==> config.mk <==
export PLATFORM = asap7
export DESIGN_NAME = seq_divider_nbit
export DESIGN_NICKNAME = d
export VERILOG_FILES = /design/src/rtl/seq_divider_nbit.sv
export SDC_FILE = /design/constraint.sdc
export NUM_CORES = 1
export LEC_CHECK = 0
export ABC_CLOCK_PERIOD_IN_PS = 390
export BUFFER_PORTS_ARGS = -buffer_cell BUFx3_ASAP7_75t_R
export CAP_MARGIN = 10
export CORE_ASPECT_RATIO = 1.4
export CORE_MARGIN = 2
export CORE_UTILIZATION = 33
export CORNER = TC
export CTS_CLUSTER_SIZE = 14
export DETAILED_ROUTE_END_ITERATION = 10
export GPL_ROUTABILITY_DRIVEN = 0
export GPL_TIMING_DRIVEN = 0
export PLACE_DENSITY_LB_ADDON = 0.08
export SLEW_MARGIN = 25
export SYNTH_ARGS = -nofsm -noshare
export SYNTH_HDL_FRONTEND = slang
export SYNTH_SLANG_ARGS = --single-unit
==> constraint.sdc <==
# times in ps, capacitances in fF
create_clock -name clk -period 390 [get_ports clk]
set_input_delay 78 -clock clk [delete_from_list [all_inputs] [get_ports clk]]
set_output_delay 78 -clock clk [all_outputs]
set_load 5 [all_outputs]
==> src/rtl/seq_divider_nbit.sv <==
// Sequential restoring unsigned divider: one quotient bit per clock, MSB first,
// with a start/done handshake and a divide-by-zero flag.
module seq_divider_nbit #(
  parameter int WIDTH     = 10,
  parameter int DIV_WIDTH = 7
) (
  input  logic                 clk,
  input  logic                 rst,
  input  logic                 start,
  input  logic [WIDTH-1:0]     dividend,
  input  logic [DIV_WIDTH-1:0] divisor,
  output logic                 busy,
  output logic                 done,
  output logic [WIDTH-1:0]     quotient,
  output logic [DIV_WIDTH-1:0] remainder,
  output logic                 div_by_zero
);

  localparam int CW = $clog2(WIDTH + 1);
  localparam logic [CW-1:0] LAST_ITER = CW'(WIDTH - 1);

  typedef enum logic [1:0] {IDLE, CALC, DONE} state_t;

  state_t               state_q, state_d;
  logic [WIDTH-1:0]     shift_q, shift_d;
  logic [DIV_WIDTH-1:0] dvsr_q, dvsr_d;
  logic [DIV_WIDTH:0]   part_q, part_d;
  logic [CW-1:0]        cnt_q, cnt_d;
  logic [WIDTH-1:0]     quot_q, quot_d;
  logic [DIV_WIDTH-1:0] rem_q, rem_d;
  logic                 dbz_q, dbz_d;
  logic                 busy_q, busy_d;
  logic                 done_q, done_d;

  logic [DIV_WIDTH:0]   r_shift;
  logic [DIV_WIDTH:0]   r_sub;
  logic                 r_ge;

  // The dividend shifts out of the top of shift_q while quotient bits shift in at the bottom.
  always_comb begin
    r_shift = {part_q[DIV_WIDTH-1:0], shift_q[WIDTH-1]};
    r_ge    = (r_shift >= {1'b0, dvsr_q});
    r_sub   = r_shift - {1'b0, dvsr_q};
  end

  always_comb begin
    state_d = state_q;
    shift_d = shift_q;
    dvsr_d  = dvsr_q;
    part_d  = part_q;
    cnt_d   = cnt_q;
    quot_d  = quot_q;
    rem_d   = rem_q;
    dbz_d   = dbz_q;

    case (state_q)
      IDLE: begin
        if (start) begin
          if (divisor == '0) begin
            quot_d  = '1;
            rem_d   = '0;
            dbz_d   = 1'b1;
            state_d = DONE;
          end else begin
            shift_d = dividend;
            dvsr_d  = divisor;
            part_d  = '0;
            cnt_d   = '0;
            state_d = CALC;
          end
        end
      end
      CALC: begin
        shift_d = {shift_q[WIDTH-2:0], r_ge};
        part_d  = r_ge ? r_sub : r_shift;
        cnt_d   = cnt_q + CW'(1);
        if (cnt_q == LAST_ITER) begin
          quot_d  = {shift_q[WIDTH-2:0], r_ge};
          rem_d   = r_ge ? r_sub[DIV_WIDTH-1:0] : r_shift[DIV_WIDTH-1:0];
          dbz_d   = 1'b0;
          state_d = DONE;
        end
      end
      DONE:    state_d = IDLE;
      default: state_d = IDLE;
    endcase

    // Status flags are decoded from the next state so they come straight out of flops.
    busy_d = (state_d != IDLE);
    done_d = (state_d == DONE);
  end

  always_ff @(posedge clk or posedge rst) begin
    if (rst) begin
      state_q <= IDLE;
      shift_q <= '0;
      dvsr_q  <= '0;
      part_q  <= '0;
      cnt_q   <= '0;
      quot_q  <= '0;
      rem_q   <= '0;
      dbz_q   <= 1'b0;
      busy_q  <= 1'b0;
      done_q  <= 1'b0;
    end else begin
      state_q <= state_d;
      shift_q <= shift_d;
      dvsr_q  <= dvsr_d;
      part_q  <= part_d;
      cnt_q   <= cnt_d;
      quot_q  <= quot_d;
      rem_q   <= rem_d;
      dbz_q   <= dbz_d;
      busy_q  <= busy_d;
      done_q  <= done_d;
    end
  end

  assign busy        = busy_q;
  assign done        = done_q;
  assign quotient    = quot_q;
  assign remainder   = rem_q;
  assign div_by_zero = dbz_q;

endmodule
# ---- Yosys cells after proc, flatten, opt, wreduce, memory -nomap -nowiden
# Index checks and enable logic that the tools add are counted.
dict set report totals {
  ff_bits 50
  inputBits 20
  word_cells 55
}
dict set report op_classes {
  addsub 2
  order_cmp 1
  n_eq_ne 7
  mux 27
  bitwise 1
  n_reduce_logical 7
}
# operator count
set ops {}
lappend ops {{$mux 10} 5}
lappend ops {{$mux 7} 7}
lappend ops {{$pmux 10 s2} 2}
lappend ops {{$pmux 7 s2} 2}
lappend ops {{$ge 8x7->1} 1}
lappend ops {{$mux 4} 2}
lappend ops {{$ne 2x2->1 const B} 4}
lappend ops {{$pmux 4 s2} 1}
lappend ops {{$logic_not 7->1} 1}
lappend ops {{$sub 7x7->7} 1}
lappend ops {{$mux 2} 3}
lappend ops {{$reduce_and 3->1} 2}
lappend ops {{$add 4x1->4 const B} 1}
lappend ops {{$eq 4x4->1 const B} 1}
lappend ops {{$pmux 2 s2} 1}
lappend ops {{$reduce_and 4->1} 1}
lappend ops {{$reduce_bool 2->1} 2}
lappend ops {{$mux 1} 3}
lappend ops {{$eq 2x1->1 const B} 1}
lappend ops {{$eq 2x2->1 const B} 1}
lappend ops {{$logic_not 2->1} 1}
lappend ops {{$pmux 1 s2} 1}
lappend ops {{$not 1->1} 1}

# ---- Depth between registers and ports, before layout
# Gate-level depths: netlist of run 1.
dict set report logic_depth {
  word_depth 5
  ltp_mapped 9
}

# ---- Least setup slack after synthesis of run 1
# OpenSTA, ideal clock, no wires.
dict set report synth_path {
  kind {register -> register}
  startpoint {register dvsr_q[0]}
  endpoint {register rem_q[3] (netlist: remainder[3])}
  t_arrival_ps 314.4
  required_time_ps 370.9
  path_slack_ps 56.5
  path_stages_with_launch 10
  synth_period_minus_slack_ps 333.5
  path_cell_list {DFFASRHQNx1 -> INVx1 -> AND2x2 -> FAx1 -> INVx1 -> AO221x1 -> AO221x1 -> AOI21x1 -> AND3x1 -> OA31x2}
}
dict set report synth_via {
  elab_chain_cells 4
  word_cells_on_any_way 5
}
# item line_no
set synth_lines {}
lappend synth_lines {{from (decl)} 26} ;# logic [DIV_WIDTH-1:0] dvsr_q, dvsr_d;
lappend synth_lines {{from (signal assigned)} 108} ;# dvsr_q <= dvsr_d;
lappend synth_lines {{$sub 7x7->7 or $ge 8x7->1 (tied branches)} {43, 42}}
lappend synth_lines {{$mux 7 *} 79} ;# rem_d = r_ge ? r_sub[DIV_WIDTH-1:0] : r_shift[DIV_WIDTH-1:0];
lappend synth_lines {{$mux 7 *} 77} ;# if (cnt_q == LAST_ITER) begin
lappend synth_lines {{$pmux 7 s2 *} 56} ;# case (state_q)
lappend synth_lines {{to (signal assigned)} 112} ;# rem_q <= rem_d;
lappend synth_lines {{to (decl)} 30} ;# logic [DIV_WIDTH-1:0] rem_q, rem_d;
# Every way passes the cells marked *; elsewhere a longest branch is shown, timed or not. The select of a mux whose other input is x is not followed.
# A chain may end at the register's enable or synchronous reset.

# ---- Final worst setup path of run 1
# Same ends and word-level chain as after synthesis.

==> metrics.md, run 1 <==
| Metric | Value |
|---|---|
| Outcome | `completed` |
| Crit Path Class | `flip-flop to flip-flop` |
| Yosys top cell area share | `0.469` |
| Crit-path max FO | `7` |
| Clock Latency Late Sink | `60 ps` |
| Avg Cell Area, Syn | `0.149 um2` |
| Final setup fails | `0` |
| Routed len/inst | `1.84 um` |
| MaxCap Viol Count | `0` |
| Sequential area share after synthesis | `0.469` |
| Remaining antenna violation count | `0` |
| First-pass GRT wire length | `1350 um` |
| Setup bufs post-CTS | `0` |
| Worst rel slew slack | `0.749` |
| Hold crit path type | `input port to asynchronous set/reset pin` |
| Final hold vios | `0` |
| Fmax | `2.73 GHz` |
| Static leakage | `33.5 nW` |
| Tot Pwr | `903 uW` |
| Die area | `225 um2` |
| CTS resizes | `0` |
| WHS | `25.1 ps` |
| Clock-pin slew on the worst setup and hold paths | `29 ps` |
| Sink Count | `49` |
| Gr usage total | `0.0463` |
| Worst path arrival time | `409 ps` |
| Total core area | `116 um2` |
| Delay-heaviest family, CP | `compound AO/OA/AOI/OAI gates` |
| Via count | `2673` |
| CP peak stage delay | `70 ps` |
| Mapped cell area | `39.6 um2` |
| Number of DRC markers in iteration 0 | `77` |
| Critical-path top delay cell | `DFFASRHQNx1` |
| Hold Buf Count CTS | `0` |
| Pwr/cell area | `18400 nW/um2` |
| Antenna diodes | `0` |
| Tmin final | `367 ps` |
| Die height | `17.0 um` |
| Slew @ Worst Pin | `80.2 ps` |
| Setup Skew | `4.64 ps` |
| Synth Flop Type | `DFFASRHQNx1` |
| Area of the multi-input gates | `18.0 um2` |
| Vias/cell | `5.86` |
| CTS tree | `done` |
| Fillers | `660` |
| Die W | `13.3 um` |
| Largest net degree at the start of global routing | `23` |
| Drc violations | `0` |
| Netlist cell types | `41` |
| Peak VDD IR | `4.15 mV` |
| Inserted Clock Buffers | `5` |
| RSZ-0062 raised after global routing | `no` |
| Final worst-path cycle share | `0.940` |
| NumNets Final | `382` |
| Root Buffer | `BUFx4` |
| Initial Util | `0.340` |
| Yosys warning total | `1` |
| Fin util | `0.422` |
| Endpoint class of the critical path | `flip-flop` |
| DP Area | `48.4 um2` |
| Startpoint types | `flip-flop` |
| Cells after Synth | `265` |
| Worst path bufs/invs | `2` |
| Share of cells above drive strength 1 | `0.309` |
| GR Overflow Total | `0` |
| Ys async rst share | `1.00` |
| DRT Wirelength | `837 um` |
| Ranking of synthesized cells by area | `DFFASRHQNx1 (47%), AOI21x1 (6.5%), AO21x1 (5.3%), NAND2x1 (4.6%), INVx1 (4.4%)` |
| Final Max Slew Viols | `0` |
| Design area | `49.2 um2` |
| CP Data Required Time | `432 ps` |
| PortBufs | `39` |
| Synth area leader | `DFFASRHQNx1` |
| Register area | `18.6 um2` |
| Longest Clk Path Bufs | `2` |
| Setup TNS | `0 ps` |
| Vias in the first global route | `2554` |
| # IOs | `40` |
| TritonRoute pass-1 iters | `3` |
| Final HPWL DP | `669 um` |
| Yosys reg bits | `49` |
| H-Tree Depth | `2` |
| Synthesis-to-layout area growth | `24.3%` |
| Crit-path cells | `INVx1 > AND2x2 > FAx1 > INVx1 > AO221x1 > AO221x1 > AOI21x1 > AND3x1 > OA31x2` |
| Core Rows | `47` |
==> per-stage QoR <==
stage | instances | setup WS [ps]
6_report | 456 | 23.3
5_1_grt | 456 | 11.8
4_1_cts | 456 | 25.4
3_5_place_dp | 448 | 29.8
3_3_place_gp | 446 | 29.3
2_1_floorplan | 313 | 56.5
==> synth_stat cells (all sizes together) (4+ instances only) <==
master and number:
AO21 25, OA211 9, OA21 11, DFFASRHQN 49
AO221 5, AO22 4, XNOR2 7, NAND2 21
BUF 10, AOI21 22, AND2 10, AND3 19
INV 42
==> sequential cells by signal, summed over array words and instances, names as in the netlist <==
name / cells
busy: 1
cnt_q: 4
div_by_zero: 1
done: 1
dvsr_q: 7
part_q: 7
quotient: 10
remainder: 7
shift_q: 10
state_q: 1
==> worst paths after layout <==
kind                           endpoint  slack (ps)        start  depth (start not counted)
max                        remainder[3]          23    dvsr_q[0]                          9
min                           part_q[2]          25          rst                          2
max reg2reg                remainder[3]          23    dvsr_q[0]                          9
min reg2reg                 quotient[5]          56  quotient[5]                          1
max in group asynchronous  remainder[1]         271          rst                          4
min in group clk              dvsr_q[2]          37   divisor[2]                          2
==> cell families after synthesis <==
group                      Yosys count  share of synthesized area
DFF                                 49                      0.469
AOI/OAI and AO/OA                   90                      0.268
and+or+nand+nor                     62                      0.142
other                                1                    0.00110
xor gates and xnor gates             8                     0.0328
adders and majority gates            3                     0.0118
buffers and inverters               52                     0.0747
==> layer usage <==
layer | vias to the layer above | wire length (um) | track usage
M7 | - | 0 | 0
M6 | 0 | 0 | 0
M5 | 0 | 25 | 0.0144
M4 | 19 | 50 | 0.0170
M3 | 80 | 420 | 0.0973
M2 | 1530 | 340 | 0.0959
M1 | 1044 | - | -
==> placed cells by master, fill, tap and decap left out, drive strengths merged, types with 9 or more instances in the layout <==
master | Yosys | final
NAND2 | 21 | 21
OA21 | 11 | 11
TIEHI | 1 | 49
AOI21 | 22 | 22
AND2 | 10 | 10
OA211 | 9 | 9
DFFASRHQN | 49 | 49
AO21 | 25 | 25
BUF | 10 | 57
AND3 | 19 | 19
INV | 42 | 44
==> final cells by class <==
cell class                 instances  area share
multi-input combinational        163       0.366
sequential                        49       0.377
inverter                          42      0.0388
tap                               94      0.0557
timing repair buffer              41      0.0794
tie                               49      0.0436
clock buffer                       6      0.0139
buffer                            10      0.0216
clock inverter                     2     0.00326
==> power breakdown <==
part           internal (mW)  leakage [nW]  switching [mW]
clock network         0.0343          1.01          0.0501
logic                  0.248          23.8           0.267
registers              0.244          8.68          0.0589
total                  0.527          33.5           0.376
No activity file was read; power rests on OpenSTA's default activity.
==> run 2: changes to the inputs <==
- MAX_ROUTING_LAYER: default -> M5
==> metrics.md, run 2 (synthesis results as in run 1) <==
| Metric | Value |
|---|---|
| Final worst-path cycle share | `0.942 (+0.00215)` |
| Slew @ Worst Pin | `78.0 ps (-2.21 ps)` |
| Number of DRC markers in iteration 0 | `44 (-43%)` |
| WHS | `25.2 ps (+0.115 ps)` |
| Non-filler cells, final | `456 (unchanged)` |
| Endpoint class of the critical path | `flip-flop` |
| Gr usage total | `0.0603 (+0.0140)` |
| Tmin final | `368 ps (+0.839 ps)` |
| DRT Wirelength | `839 um (+0.24%)` |
| Largest net degree at the start of global routing | `23 (unchanged)` |
| Startpoint types | `flip-flop` |
| Longest Clk Path Bufs | `2 (unchanged)` |
| Vias/cell | `5.86 (about the same)` |
| Final hold vios | `0 (unchanged)` |
| Root Buffer | `BUFx4` |
| Final Max Slew Viols | `0 (unchanged)` |
| Inserted Clock Buffers | `5 (unchanged)` |
| DP Area | `48.4 um2 (unchanged)` |
| Worst path bufs/invs | `2 (unchanged)` |
| Routed len/inst | `1.84 um (+0.24%)` |
| NumNets Final | `382 (unchanged)` |
| Hold Buf Count CTS | `0 (unchanged)` |
| Vias in the first global route | `2570 (+0.63%)` |
| GR Overflow Total | `0 (unchanged)` |
| Design area | `49.2 um2 (unchanged)` |
| Die W | `13.3 um (unchanged)` |
| Setup TNS | `0 ps (unchanged)` |
| CP Data Required Time | `432 ps (about the same)` |
| TritonRoute pass-1 iters | `3 (unchanged)` |
| Worst rel slew slack | `0.756 (+0.00691)` |
| CTS tree | `done` |
| Drc violations | `0 (unchanged)` |
| Clock-pin slew on the worst setup and hold paths | `29 ps (about the same)` |
| Antenna diodes | `0 (unchanged)` |
| Peak VDD IR | `4.17 mV (+0.65%)` |
| Placed Instances | `448 (unchanged)` |
| Fmax | `2.72 GHz (-0.23%)` |
| Clock Latency Late Sink | `59 ps (about the same)` |
| Delay-heaviest family, CP | `compound AO/OA/AOI/OAI gates` |
| Die height | `17.0 um (unchanged)` |
| Final HPWL DP | `669 um (unchanged)` |
| Crit Path Class | `flip-flop to flip-flop` |
| Share of cells above drive strength 1 | `0.309 (unchanged)` |
| Total core area | `116 um2 (unchanged)` |
| Critical-path top delay cell | `DFFASRHQNx1` |
| Hold crit path type | `input port to asynchronous set/reset pin` |
| Sink Count | `49 (unchanged)` |
| Pwr/cell area | `18400 nW/um2 (about the same)` |
| Core Rows | `47 (unchanged)` |
| Static leakage | `33.5 nW (unchanged)` |
| Setup bufs post-CTS | `0 (unchanged)` |
| Crit-path max FO | `7 (unchanged)` |
| Synthesis-to-layout area growth | `24.3% (unchanged)` |
| First-pass GRT wire length | `1340 um (-0.45%)` |
| Worst path arrival time | `410 ps (about the same)` |
| CTS resizes | `0 (unchanged)` |
| Crit-path cells | `INVx1 > AND2x2 > FAx1 > INVx1 > AO221x1 > AO221x1 > AOI21x1 > AND3x1 > OA31x2` |
| Remaining antenna violation count | `0 (unchanged)` |
| Initial Util | `0.340 (unchanged)` |
| Via count | `2672 (-0.037%)` |
| CP peak stage delay | `70 ps (about the same)` |
| Die area | `225 um2 (unchanged)` |
| Final setup fails | `0 (unchanged)` |
| H-Tree Depth | `2 (unchanged)` |
| Commonest cells after routing, fill and taps aside | `DFFASRHQNx1 (49), TIEHIx1 (49), BUFx3 (42)` |
| MaxCap Viol Count | `0 (unchanged)` |
| Outcome | `completed` |
| Setup Skew | `4.21 ps (-0.427 ps)` |
| # IOs | `40 (unchanged)` |
| PortBufs | `39 (unchanged)` |
| RSZ-0062 raised after global routing | `no` |
run 2: cell counts in the layout (fill, tap and decap cells not counted):
Identical to the previous run, type by type.
run 2: cell type report:
type	instances	area [um2]
fill	660	67.3
sequential	49	18.6
multi-input combinational	163	18.0
timing repair buffer	41	3.91
tap	94	2.74
tie	49	2.14
inverter	42	1.91
buffer	10	1.06
clock buffer	6	0.685
clock inverter	2	0.160
run 2: worst reg2reg max path: stages, from the launching register on:
cell and delay, ps:
DFFASRHQNx1 70, INVx1 16, AND2x2 24, FAx1 38
INVx1 15, AO221x1 39, AO221x1 46, AOI21x1 34
AND3x1 39, OA31x2 29
run 2: power breakdown:
group	total (mW)	internal (mW)	switching (mW)
registers	0.303	0.244	0.0589
clock network	0.0843	0.0343	0.0500
logic	0.516	0.248	0.268
run 2: stage by stage:
stage	setup slack [ps]	utilization	total power [mW]
CTS	25.3	0.422	0.913
global placement	29.3	0.411	0.825
floorplan	56.5	-	0.733
finish	22.5	0.422	0.904
detailed placement	29.7	0.415	0.830
global route	11.8	0.422	0.943
run 2: metal layers:
metal	routed length (um)	GRT usage	share of wire	up-vias
M1	-	-	-	1044
M2	338	0.0950	0.40	1539
M3	422	0.0972	0.50	69
M4	52	0.0184	0.062	20
M5	25	0.0144	0.030	0
M6	0	-	0	0
M7	0	-	0	-
run 2: path summary, 6_finish.rpt:
kind	from	endpoint	slack (ps)	cells after the start
min reg2reg	quotient[5]	quotient[5]	56	1
min in group clk	divisor[6]	dvsr_q[6]	36	2
min	rst	remainder[6]	25	2
max reg2reg	dvsr_q[0]	remainder[3]	22	9
max	dvsr_q[0]	remainder[3]	22	9
max in group asynchronous	rst	remainder[1]	272	4
